`config.mk`:
```
export PLATFORM = asap7
export DESIGN_NAME = fifo_write_ptr_ctrl
export DESIGN_NICKNAME = d
export VERILOG_FILES = /design/src/rtl/fifo_pkg.sv /design/src/rtl/sync_ff_chain.sv /design/src/rtl/fifo_write_ptr_ctrl.sv
export SDC_FILE = /design/constraint.sdc
export NUM_CORES = 1
export LEC_CHECK = 0
export ABC_AREA = 1
export ABC_CLOCK_PERIOD_IN_PS = 370
export BUFFER_PORTS_ARGS = -buffer_cell BUFx2_ASAP7_75t_R
export CORE_ASPECT_RATIO = 0.8
export CORE_UTILIZATION = 51
export CORNER = WC
export CTS_BUF_LIST = BUFx8_ASAP7_75t_R
export CTS_CLUSTER_DIAMETER = 8
export DETAILED_ROUTE_END_ITERATION = 7
export GPL_ROUTABILITY_DRIVEN = 0
export PLACE_DENSITY = 0.78
export SETUP_SLACK_MARGIN = 30.0
export SLEW_MARGIN = 10
export SYNTH_ARGS = -nofsm -noshare
export SYNTH_HDL_FRONTEND = slang
export SYNTH_SLANG_ARGS = --single-unit
```
`constraint.sdc`:
```
# times in ps, capacitances in fF
create_clock -name write_clk -period 370 [get_ports write_clk]
set_clock_uncertainty 20 [all_clocks]
set_input_delay 55.5 -clock write_clk [delete_from_list [all_inputs] [get_ports write_clk]]
set_output_delay 55.5 -clock write_clk [all_outputs]
set_load 0.5 [all_outputs]
```
`src/rtl/fifo_pkg.sv`:
```
// Shared pointer helpers for both sides of the dual-clock FIFO.
package fifo_pkg;

  localparam int MAX_PTR_W = 32;

  function automatic int PTR_W(input int addr_w);
    return addr_w + 1;
  endfunction

  // Callers zero-extend narrower pointers to MAX_PTR_W and cast the result back.
  function automatic logic [MAX_PTR_W-1:0] bin2gray(input logic [MAX_PTR_W-1:0] b);
    return b ^ (b >> 1);
  endfunction

  function automatic logic [MAX_PTR_W-1:0] gray2bin(input logic [MAX_PTR_W-1:0] g);
    logic [MAX_PTR_W-1:0] b;
    b[MAX_PTR_W-1] = g[MAX_PTR_W-1];
    for (int i = MAX_PTR_W - 2; i >= 0; i--) begin
      b[i] = b[i+1] ^ g[i];
    end
    return b;
  endfunction

endpackage

```
`src/rtl/sync_ff_chain.sv`:
```
// WIDTH x STAGES flop chain for bringing a Gray pointer into the local clock domain.
module sync_ff_chain #(
  parameter int WIDTH  = 4,
  parameter int STAGES = 2
) (
  input  logic             clk,
  input  logic             rst_n,
  input  logic [WIDTH-1:0] d,
  output logic [WIDTH-1:0] q
);

  logic [WIDTH-1:0] sync_p [STAGES];

  always_ff @(posedge clk or negedge rst_n) begin
    if (!rst_n) begin
      for (int i = 0; i < STAGES; i++) sync_p[i] <= '0;
    end else begin
      sync_p[0] <= d;
      for (int i = 1; i < STAGES; i++) sync_p[i] <= sync_p[i-1];
    end
  end

  assign q = sync_p[STAGES-1];

endmodule

```
`src/rtl/fifo_write_ptr_ctrl.sv`:
```
// Write-domain pointer, occupancy and flag controller for the dual-clock FIFO.
// Optional almost-full logic is built only when FIFO_WR_ALMOST_FULL_EN is defined.
module fifo_write_ptr_ctrl
  import fifo_pkg::*;
#(
  parameter int ADDR_W      = 3,
  parameter int SYNC_STAGES = 2,
  parameter int AF_THRESH   = 6
) (
  input  logic              write_clk,
  input  logic              write_rst,
  input  logic              write_enable,
  input  logic [ADDR_W:0]   read_addr_gray,
  input  logic              overflow_clr,
  output logic [ADDR_W-1:0] write_addr,
  output logic [ADDR_W:0]   write_addr_gray,
  output logic              write_enable_1,
  output logic              full,
  output logic              almost_full,
  output logic [ADDR_W:0]   write_level,
  output logic              overflow
);

  localparam int PW = PTR_W(ADDR_W);

  if (SYNC_STAGES < 2 || AF_THRESH < 1 || AF_THRESH > (1 << ADDR_W)) begin : g_param_err
    $error("fifo_write_ptr_ctrl: illegal SYNC_STAGES or AF_THRESH");
  end

  logic [PW-1:0] wbin;
  logic [PW-1:0] wbin_next;
  logic [PW-1:0] rgray_sync;
  logic [PW-1:0] rbin;
  logic [PW-1:0] level_next;
  logic          accept;
  logic          full_next;

  sync_ff_chain #(
    .WIDTH  (PW),
    .STAGES (SYNC_STAGES)
  ) u_rptr_sync (
    .clk   (write_clk),
    .rst_n (write_rst),
    .d     (read_addr_gray),
    .q     (rgray_sync)
  );

  assign accept         = write_enable & ~full;
  assign write_enable_1 = accept;
  assign wbin_next      = wbin + PW'(accept);
  assign rbin           = PW'(gray2bin(MAX_PTR_W'(rgray_sync)));
  assign level_next     = wbin_next - rbin;
  assign full_next      = (wbin_next[PW-1] != rbin[PW-1]) &&
                          (wbin_next[ADDR_W-1:0] == rbin[ADDR_W-1:0]);
  assign write_addr     = wbin[ADDR_W-1:0];

  // Flags are re-evaluated every edge so read-side progress is seen without a write.
  always_ff @(posedge write_clk or negedge write_rst) begin
    if (!write_rst) begin
      wbin            <= '0;
      write_addr_gray <= '0;
      full            <= 1'b0;
      write_level     <= '0;
      overflow        <= 1'b0;
    end else begin
      wbin            <= wbin_next;
      write_addr_gray <= PW'(bin2gray(MAX_PTR_W'(wbin_next)));
      full            <= full_next;
      write_level     <= level_next;
      if (write_enable && full) overflow <= 1'b1;
      else if (overflow_clr)    overflow <= 1'b0;
    end
  end

`ifdef FIFO_WR_ALMOST_FULL_EN
  localparam logic [PW-1:0] AF_T = PW'(AF_THRESH);

  logic af_q;

  always_ff @(posedge write_clk or negedge write_rst) begin
    if (!write_rst) af_q <= 1'b0;
    else            af_q <= (level_next >= AF_T);
  end

  assign almost_full = af_q;
`else
  assign almost_full = 1'b0;
`endif

endmodule

```
# Word level (Yosys, flattened, before mapping)
# Cells that the tools add are included.
# Widths: inputs -> output; s select.
[totals]
reg_bits = 22
latchBits = 0
ram_bits = 0
rom_bits = 0
in_bits = 8
mem_count = 0
[classes]
add_sub_neg = 2
n_mul = 0
div_mod_pow = 0
order_cmp = 0
n_eq_ne = 2
n_shift = 0
n_mux = 2
n_bitwise = 6
n_reduce_logical = 3
[op_table]
columns = ["operator", "count"]
rows = [
  ["$add 4x1->4", 1],
  ["$sub 4x4->4", 1],
  ["$xor 4x3->4", 1],
  ["$eq 3x3->1", 1],
  ["$xor 1x1->1", 3],
  ["$logic_and 1x1->1", 2],
  ["$mux 1", 2],
  ["$reduce_bool 2->1", 1],
  ["$and 1x1->1", 1],
  ["$ne 1x1->1", 1],
  ["$not 1->1", 1],
]

# Longest topological paths before layout
# Gate-level depths: netlist of run 1.
[depth]
word_depth = 5
ltp_mapped = 8
depth_no_buf = 8

# Cells and area by module
# Synthesis of run 1 repeated with hierarchy kept, for this count alone.
[hier_totals]
cells_unflattened = 107
hier_area_um2 = 16.300
[modules_own_cells]
columns = ["mod", "instances", "cells_per_inst", "area_per_inst_um2", "seq_area_each_um2"]
rows = [
  ["fifo_write_ptr_ctrl", 1, 86, 12.349, 4.928],
  ["sync_ff_chain", 1, 21, 3.951, 3.033],
]

# Worst setup path after synthesis of run 1
# No wires, ideal clock.
[synth_timing]
path_type = "register -> register"
startpoint = "register full"
endpoint = "register full"
setup_time_ps = 35.0
arrival_time_ps = 373.2
required_ps = 315.0
setup_slack_ps = -58.2
stages_incl_launch_ff = 9
path_cell_list = "DFFASRHQNx1 -> NAND2x2 -> NOR2x2 -> NAND3x2 -> NAND2x1 -> XOR2x2 -> INVx1 -> NOR2x1 -> AND3x2"
[synth_between]
elab_chain_cells = 5
[synth_lines]
columns = ["item", "line", "text"]
rows = [
  ["start, declared", "fifo_write_ptr_ctrl.sv:18", "output logic full,"],
  ["start signal, assigned", "fifo_write_ptr_ctrl.sv:68", "full <= full_next;"],
  ["$not 1->1 *", "fifo_write_ptr_ctrl.sv:48", "assign accept = write_enable & ~full;"],
  ["$and 1x1->1 *", "fifo_write_ptr_ctrl.sv:48", ""],
  ["$add 4x1->4 *", "fifo_write_ptr_ctrl.sv:50", "assign wbin_next = wbin + PW'(accept);"],
  ["$eq 3x3->1 or $ne 1x1->1 (tied branches)", "fifo_write_ptr_ctrl.sv:54, fifo_write_ptr_ctrl.sv:53", ""],
  ["$logic_and 1x1->1 *", "fifo_write_ptr_ctrl.sv:53", "assign full_next = (wbin_next[PW-1] != rbin[PW-1]) &&"],
  ["named net full_next", "fifo_write_ptr_ctrl.sv:36", "logic full_next;"],
]
# The timed path passes the listed nets; every way through them passes the cells marked *.
# A chain may end at the register's enable or synchronous reset.

# Worst setup path after layout of run 1
[layout_timing]
startpoint = "register full"
endpoint = "register write_level[3]"
[layout_between]
elab_chain_cells = 4
[layout_lines]
columns = ["item", "line", "text"]
rows = [
  ["$not 1->1", "fifo_write_ptr_ctrl.sv:48", ""],
  ["$and 1x1->1", "fifo_write_ptr_ctrl.sv:48", ""],
  ["$add 4x1->4", "fifo_write_ptr_ctrl.sv:50", ""],
  ["$sub 4x4->4", "fifo_write_ptr_ctrl.sv:52", "assign level_next = wbin_next - rbin;"],
  ["named net level_next[3]", "fifo_write_ptr_ctrl.sv:34", "logic [PW-1:0] level_next;"],
  ["end signal, assigned", "fifo_write_ptr_ctrl.sv:69", "write_level <= level_next;"],
  ["end, declared", "fifo_write_ptr_ctrl.sv:20", "output logic [ADDR_W:0] write_level,"],
]
# The timed path passes the listed nets, and every way through them passes these cells.

==> impl_metrics.toml, run 1 <==
[critical_path]
cp.arrival_ps = 438
critPathLaunchType = "register"
worstSetupPathType = "register to register"
critPathSlowestCell = "DFFASRHQNx1"
required_ps = 386
crit_family = "buffers and inverters"
cp-end-kind = "register"
crit_chain = "BUFx3, BUFx6f, NAND3x1, OAI21x1, BUFx3, NAND3x1, AOI21x1, AOI21x1, XOR2x1"
cpPeakStageDelay_ps = 106
worst-path-buf-inv = 3
cp_max_fo = 3

[cells_and_area]
drive_above_1_share_pct = 49.2
final_cells = 215
design_area_um2 = 22.8
n_antenna_cell = 0
syn2layout_area_growth_pct = 47.0
fillers = 127
layout.nets = 191

[die]
ios = 23
core_um2 = 28.0
fp.dieH_um = 6.94
rows = 17
start_util_pct = 55.4
die_width_um = 8.17
dieArea_um2 = 56.7

[synthesis]
ys_seq_elements = 21
yosys-top-cells-count = "INVx1 (24), DFFASRHQNx1 (21), AOI21x1 (7)"
ys_warn_count = 1
yosys.area_share.simple_pct = 18.1
synth_most_common_cell = "INVx1"
synth_xor_area_share_pct = 11.6
ys_types = 23
yosysTopAreaCellShare_pct = 51.3
synth_cells = 98
synth_area_um2 = 15.5
yosysTopAreaCell = "DFFASRHQNx1"
synth_area_leaders = "DFFASRHQNx1 (51%), INVx1 (6.8%), XOR2x2 (6.2%)"
yosys_most_used_dff = "DFFASRHQNx1"
syn_avg_cell_area_um2 = 0.158
synth_compound_area_share_pct = 8.36
synth_fa_ha_area_share_pct = 1.31
yosysSeqAreaShare_pct = 51.3
postSynth.asyncResetShare_pct = 100
synth_comb_area_leader = "simple AND/OR/NAND/NOR gates"

[global_routing]
grt.total_usage_pct = 6.04
grt-ovfl-total = 0
use_m2_pct = 9.89
grt_pass1_wl_um = 439
use_m4_pct = 3.45
grt_max_degree = 22
gr-usage-m3_pct = 14.5
first_global_vias = 1073
busiest_layer = "M3"

[routing]
routedWlPerCell_um = 1.20
drc_errors = 0
dr.pass1.iters = 2
drt_iter0_markers = 18
drt_wl_total_um = 258
vias_per_cell = 4.82
ant_nets = 0
vias = 1037

[placement]
placed_area_um2 = 20.9
port_buffers = 21
place_ws_ps = -69.6
dp_hpwl_um = 215
dp_cells = 199

[outcome]
violations = "negative setup slack"
outcome = "finished, violations left"

[power]
p_int_uw = 189
p_comb_share_pct = 57.5
swShare_pct = 34.5
p_leak_nw = 209
power_density_nw_per_um2 = 12600
power_switching_uw = 99.4
clkPwrFrac_pct = 13.0
ir_worst_vdd_v = 0.00357
pwr-share-seq_pct = 29.5
total_power_uw = 288

[sta]
maxSlewViolCount = 0
post-route-worst-setup-slack_ps = -51.9
finalSetupViolations = 5
max_freq_ghz = 2.37
hold_viol_final = 0
finalCritPeriodShare_pct = 114
fin_crit_ps = 422
rsz0062_at_grt = "true"
maxSlewHeadroom_pct = 58.5
hold_slack_ps = 6.69
tightest_slew_ps = 133

[cts]
cts-buffers-inserted = 3
htreeDepth = 1
clock-sinks = 21
clockBufferDepth = 2
cts_tree = "done"
clk_latency_ps = 63
clk_pin_slew_ps = 22
cts-root-buf = "BUFx8"

[hold_path]
worst_hold_path_type = "input pin to register"

[run]
cap_violations = 0
[tightest hold or removal path, cell delays in order]
cell	delay, ps
BUFx2	19
INVx1	8
AO22x1	29
[worst paths after layout]
| kind | slack (ps) | start | cells after the start | end |
|---|---|---|---|---|
| max in group asynchronous | 287 | write_rst | 2 | write_addr_gray[0]$_DFF_PN0_ |
| hold / removal | 7 | overflow_clr | 3 | overflow$_DFFE_PN0P_ |
| setup / recovery | -52 | full$_DFF_PN0_ | 9 | write_level[3]$_DFF_PN0_ |
| hold reg to reg | 49 | u_rptr_sync.sync_p[4]$_DFF_PN0_ | 1 | u_rptr_sync.q[0]$_DFF_PN0_ |
| setup reg to reg | -52 | full$_DFF_PN0_ | 9 | write_level[3]$_DFF_PN0_ |
| min in group asynchronous | 13 | write_rst | 2 | write_level[2]$_DFF_PN0_ |
[layout make-up]
cell class | instances | area, µm² | share of cell area, %
tap | 34 | 0.991 | 4.34
clock buffer | 3 | 0.525 | 2.30
inverter | 28 | 1.36 | 5.94
timing repair buffer | 60 | 4.81 | 21.1
sequential | 21 | 7.96 | 34.9
multi-input combinational | 46 | 6.18 | 27.1
tie | 22 | 0.962 | 4.21
clock inverter | 1 | 0.0437 | 0.192
[what timing repair did]
item / in CTS / in global routing
setup buffers: 3 / 3
resized for setup: 5 / 14
pin swaps: 1 / 12
endpoints found under the setup margin: 8 / 10
hold buffers: 9 / 0
endpoints found under the hold margin: 25 / 0
[cell families (layout without fill, tap and decap cells)]
group | after synthesis | in the layout
flops | 21 | 21
compound gates | 11 | 11
buf+inv | 29 | 92
xor+xnor | 11 | 11
fa+ha+maj | 1 | 1
other cells | 2 | 22
simple gates | 23 | 23
[per-layer routing]
layer  part of all wire (%)  wire (µm)
M7                        0          0
M6                        0          0
M5                      1.9          5
M4                      9.3         24
M3                       58        150
M2                       30         78
[power groups by stage]
stage	combinational (mW)	clock (mW)	sequential [mW]
2_1_floorplan	0.0949	0	0.0885
3_3_place_gp	0.151	0	0.0862
3_5_place_dp	0.154	0	0.0868
4_1_cts	0.159	0.0382	0.0855
5_1_grt	0.174	0.0397	0.0861
6_report	0.166	0.0375	0.0851
[state kept, by name, indices dropped and copies added (netlist names)]
register and cells:
u_rptr_sync.q 4, overflow 1, write_addr_gray 3, full 1, wbin 4, u_rptr_sync.sync_p 4
write_level 4
[stage by stage]
step,setup TNS (ps),util [%]
global placement,-219,74.8
global route,-288,81.5
detailed placement,-307,74.8
finish,-233,81.5
CTS,-251,80.0
floorplan,-211,-
[cell usage in the layout, fill, tap and decap left out]
cell	count
BUFx2	42
INVx1	21
DFFASRHQNx1	21
TIEHIx1	21
BUFx3	15
INVx2	7
AOI21x1	7
XOR2x2	6
NAND2x1	5
NOR2x2	4
NOR2x1	4
NAND3x1	3
OAI21x1	3
BUFx8	3
BUFx6f	3
NAND2x2	2
AND2x2	2
XNOR2x2	2
XOR2x1	2
NAND3x2	1
INVx3	1
NOR3x1	1
XNOR2x1	1
AND3x2	1
AO22x1	1
FAx1	1
TIELOx1	1
Power figures use the tool's default switching activity.
==> run 2, diff against run 1 <==
--- a/constraint.sdc
+++ b/constraint.sdc
@@ -5,2 +5,2 @@
 set_output_delay 55.5 -clock write_clk [all_outputs]
-set_load 0.5 [all_outputs]
+set_load 1 [all_outputs]
==> run 2 against run 1 <==
  * The run still ends with negative setup slack unresolved
  * Clock power is essentially flat
  * Global-route usage up 0.051 points
  * Register-to-register slack barely moved
  * Routed wire length is 4.3% higher
  * Setup slack improved by 0.86 ps
  * Die area stayed put
  * Critical path type unchanged
  * Highest routed layer unchanged
==> impl_metrics.toml, run 2 (synthesized netlist as in run 1, its figures left out) <==
[cells_and_area]
drive_above_1_share_pct = 50.3
layout.nets = 193
finalCoreUtilization_pct = 83.0
layout_common_cells = "BUFx2 (42), DFFASRHQNx1 (21), TIEHIx1 (21), INVx1 (20), BUFx3 (13)"
n_antenna_cell = 0
final_common_cell = "BUFx2"
syn2layout_area_growth_pct = 49.8

[routing]
routedWlPerCell_um = 1.24
ant_nets = 0
drt_wl_total_um = 269
dr.pass1.iters = 2
vias = 1052
drt_iter0_markers = 16
drc_errors = 0
vias_per_cell = 4.85

[cts]
cts-buffers-inserted = 3
clockBufferDepth = 2
clk_pin_slew_ps = 22
clock-sinks = 21
htreeDepth = 1
cts-root-buf = "BUFx8"
clk_latency_ps = 63
cts_tree = "done"

[global_routing]
first_global_vias = 1075
grt-ovfl-total = 0
grt_max_degree = 22
grt.total_usage_pct = 6.09
grt_pass1_wl_um = 442

[critical_path]
critPathLaunchType = "register"
required_ps = 386
cp_max_fo = 3
r2r_start = "full$_DFF_PN0_"
r2r_slack_ps = -51
critPathLaunch = "full$_DFF_PN0_"
cp.arrival_ps = 437
cp-end-kind = "register"
r2r_end = "write_level[3]$_DFF_PN0_"
rr_worst_depth = 9
worstSetupPathType = "register to register"

[sta]
hold_viol_final = 0
finalCritPeriodShare_pct = 114
fin_crit_ps = 421
post-route-worst-setup-slack_ps = -51.0
rsz0062_at_grt = "true"
finalSetupViolations = 6
tightest_slew_ps = 134
maxSlewHeadroom_pct = 58.0
hold_slack_ps = 6.51
maxSlewViolCount = 0
max_freq_ghz = 2.38

[hold_path]
min_from = "overflow_clr"
worst_hold_path_type = "input pin to register"
min_to = "overflow$_DFFE_PN0P_"
hold_depth = 3

[die]
ios = 23
die_width_um = 8.17
fp.dieH_um = 6.94
start_util_pct = 55.4
dieArea_um2 = 56.7
rows = 17
core_um2 = 28.0

[power]
ir_worst_vdd_v = 0.00361
total_power_uw = 300
p_leak_nw = 218
power_density_nw_per_um2 = 12900

[outcome]
violations = "negative setup slack"
outcome = "finished, violations left"

[placement]
dp_hpwl_um = 215
place_ws_ps = -69.6
port_buffers = 21

[run]
cap_violations = 0
run 2: cell types whose count changed in the layout (fill, tap and decap cells not counted):
| cell | change |
|---|---|
| BUFx3 | -2 |
| INVx1 | -1 |
| INVx2 | +1 |
| BUFx6f | +4 |
run 2: layer usage:
metal	routed length, µm	track usage [%]
M7	0	0
M6	0	0
M5	7	1.37
M4	25	3.45
M3	155	14.6
M2	81	10.0
run 2: repair_timing:
item,CTS,global route
setup endpoints to repair,9,11
setup buffers,3,5
resized for setup,6,19
hold endpoints to repair,25,0
pin swaps,1,12
hold buffers,9,0
run 2: how the worst max path moves through the flow:
stage / slack [ps] / to / cells past startpoint
floorplan: -57 / full$_DFF_PN0_ / 8
global placement: -46 / write_level[1]$_DFF_PN0_ / 8
detailed placement: -70 / write_level[1]$_DFF_PN0_ / 8
CTS: -58 / write_level[1]$_DFF_PN0_ / 7
global route: -67 / write_level[1]$_DFF_PN0_ / 8
finish: -51 / write_level[3]$_DFF_PN0_ / 9
run 2: critical path, stage by stage (launching register included):
cell and delay (ps):
DFFASRHQNx1 106, BUFx3 41, BUFx6f 26, NAND3x1 25, OAI21x1 27, BUFx3 40, NAND3x1 25, AOI21x1 20
AOI21x1 28, XOR2x1 35
run 2: power breakdown:
part	internal [mW]	switching (mW)
Clock	0.0220	0.0156
Combinational	0.0969	0.0804
Sequential	0.0759	0.00933
Total	0.195	0.105
run 2: cell type report:
| class | count | area, µm² |
|---|---|---|
| clock inverters | 1 | 0.0437 |
| well taps | 34 | 0.991 |
| multi-input cells | 46 | 6.18 |
| clock buffers | 3 | 0.525 |
| inverters | 28 | 1.37 |
| repair buffers | 62 | 5.22 |
| flip-flops and latches | 21 | 7.96 |
| fillers | 120 | 4.75 |
| tie cells | 22 | 0.962 |
run 2: through the flow:
| step | cell area, µm² | TNS (ps) | cells |
|---|---|---|---|
| floorplan | 16.4 | -211 | 118 |
| global placement | 20.9 | -219 | 199 |
| detailed placement | 20.9 | -307 | 199 |
| CTS | 22.5 | -251 | 214 |
| global route | 23.3 | -317 | 217 |
| finish | 23.3 | -253 | 217 |
==> run 3, diff against run 2 <==
- GPL_ROUTABILITY_DRIVEN: 0 -> default
- GPL_TIMING_DRIVEN: default -> 0
- RECOVER_POWER: default -> 25
==> run 3 against run 2 <==
  * The run still ends with negative setup slack unresolved
  * Sequential power about the same
  * Total power shrank 8.1%
  * Critical endpoint is now write_level[1]$_DFF_PN0_
  * Register-to-register slack gained 3 ps
  * Non-clock buffer count is 13 lower
  * Design area fell by 6.2%
  * Cell count decreased by 6.0%
  * Combinational power fell by 14%
  * Clock power about the same
  * Critical path type unchanged
  * Global-route usage fell by 0.54 points
  * Setup slack improved by 3.3 ps
==> impl_metrics.toml, run 3 (synthesized netlist as in run 1, its figures left out) <==
[cts]
clk_latency_ps = 63
clock-sinks = 21
cts_tree = "done"
clk_pin_slew_ps = 22
cts-root-buf = "BUFx8"
cts-buffers-inserted = 3
clockBufferDepth = 2
htreeDepth = 1

[routing]
drt_iter0_markers = 7
vias_per_cell = 4.72
ant_nets = 0
drt_wl_total_um = 233
routedWlPerCell_um = 1.14
vias = 963
drc_errors = 0
dr.pass1.iters = 2

[sta]
rsz0062_at_grt = "true"
maxSlewHeadroom_pct = 57.7
totalNegativeSetupSlack_ps = -186
hold_viol_final = 0
finalSetupViolations = 6
max_freq_ghz = 2.39
tightest_slew_ps = 135
finalCritPeriodShare_pct = 113
fin_crit_ps = 418
post-route-worst-setup-slack_ps = -47.7
maxSlewViolCount = 0

[die]
die_width_um = 8.17
ios = 23
dieArea_um2 = 56.7
fp.dieH_um = 6.94
core_um2 = 28.0
start_util_pct = 55.4
rows = 17

[power]
total_power_uw = 276
p_leak_nw = 191
p_comb_share_pct = 55.5
power_density_nw_per_um2 = 12700
swShare_pct = 35.7
p_int_uw = 177
clkPwrFrac_pct = 13.6
ir_worst_vdd_v = 0.00352
power_switching_uw = 98.5
pwr-share-seq_pct = 30.9

[placement]
dp_hpwl_um = 180
dp_cells = 173
gp_congestion = 0.484
port_buffers = 21
placed_area_um2 = 18.9

[critical_path]
cp-end-kind = "register"
critPathLaunch = "u_rptr_sync.q[2]$_DFF_PN0_"
worstSetupPathType = "register to register"
r2r_start = "u_rptr_sync.q[2]$_DFF_PN0_"
r2r_slack_ps = -48
required_ps = 385
cp.arrival_ps = 433
critPathLaunchType = "register"
cp_max_fo = 3

[global_routing]
grt-ovfl-total = 0
first_global_vias = 944
grt_max_degree = 22
grt_pass1_wl_um = 400
grt.total_usage_pct = 5.55

[cells_and_area]
syn2layout_area_growth_pct = 40.5
layout.nets = 180
design_area_um2 = 21.8
n_antenna_cell = 0
drive_above_1_share_pct = 45.9
layout_common_cells = "BUFx2 (39), DFFASRHQNx1 (21), TIEHIx1 (21), INVx1 (20), BUFx3 (9)"
final_common_cell = "BUFx2"
final_cells = 204
fillers = 117

[hold_path]
min_from = "overflow_clr"
worst_hold_path_type = "input pin to register"

[outcome]
violations = "negative setup slack"
outcome = "finished, violations left"

[run]
cap_violations = 0
-- run 3: power groups by stage --
stage                     Sequential [mW]  Combinational, mW  Clock (mW)
after global routing               0.0864              0.161      0.0397
final                              0.0854              0.153      0.0376
after global placement             0.0893              0.124           0
after detailed placement           0.0898              0.126           0
after CTS                          0.0859              0.143      0.0376
after floorplan                    0.0885             0.0984           0
-- run 3: through the flow --
step | hold WS, ps | setup slack [ps] | utilization, %
final | 8.15 | -47.7 | 77.9
after global routing | 8.93 | -63.0 | 77.9
after CTS | 7.47 | -55.7 | 76.3
after detailed placement | 42.4 | -77.6 | 67.6
after global placement | 42.4 | -75.2 | 67.6
after floorplan | 7.25 | -57.4 | -
-- run 3: final cells by class --
class                   count  area, µm²  area share (%)
multi-input cells          46       6.18            28.3
repair buffers             48       3.70            17.0
inverters                  28       1.37            6.28
well taps                  34      0.991            4.55
flip-flops and latches     21       7.96            36.5
tie cells                  22      0.962            4.41
plain buffers               1     0.0729           0.334
clock inverters             1     0.0437           0.201
clock buffers               3      0.525            2.41
-- run 3: what timing repair did --
action | in CTS | in global routing
endpoints found under the hold margin | 25 | 0
pin swaps | 8 | 6
hold buffers | 9 | 0
setup endpoints to repair | 7 | 11
gates cloned | 0 | 0
setup buffers | 13 | 5
gates resized for setup | 8 | 3
-- run 3: layer usage --
layer / GRT usage, % / vias up / wire length (µm)
M1: - / 395 / -
M2: 10.4 / 517 / 76
M3: 12.4 / 41 / 132
M4: 3.01 / 10 / 20
M5: 1.22 / 0 / 4
M6: 0 / 0 / 0
M7: 0 / - / 0
-- run 3: path summary, 6_finish.rpt --
check	to	cells after the start
max in group asynchronous	write_addr_gray[0]$_DFF_PN0_	2
max	write_level[1]$_DFF_PN0_	8
min	overflow$_DFFE_PN0P_	3
max reg2reg	write_level[1]$_DFF_PN0_	8
min reg2reg	u_rptr_sync.q[0]$_DFF_PN0_	1
min in group asynchronous	write_level[1]$_DFF_PN0_	2
-- run 3: worst max-delay path: stages, from the launching register on --
cell	delay, ps
DFFASRHQNx1	101
BUFx3	41
XOR2x2	51
NOR2x1	18
OAI21x1	27
AOI21x1	26
INVx2	23
FAx1	62
INVx1	19
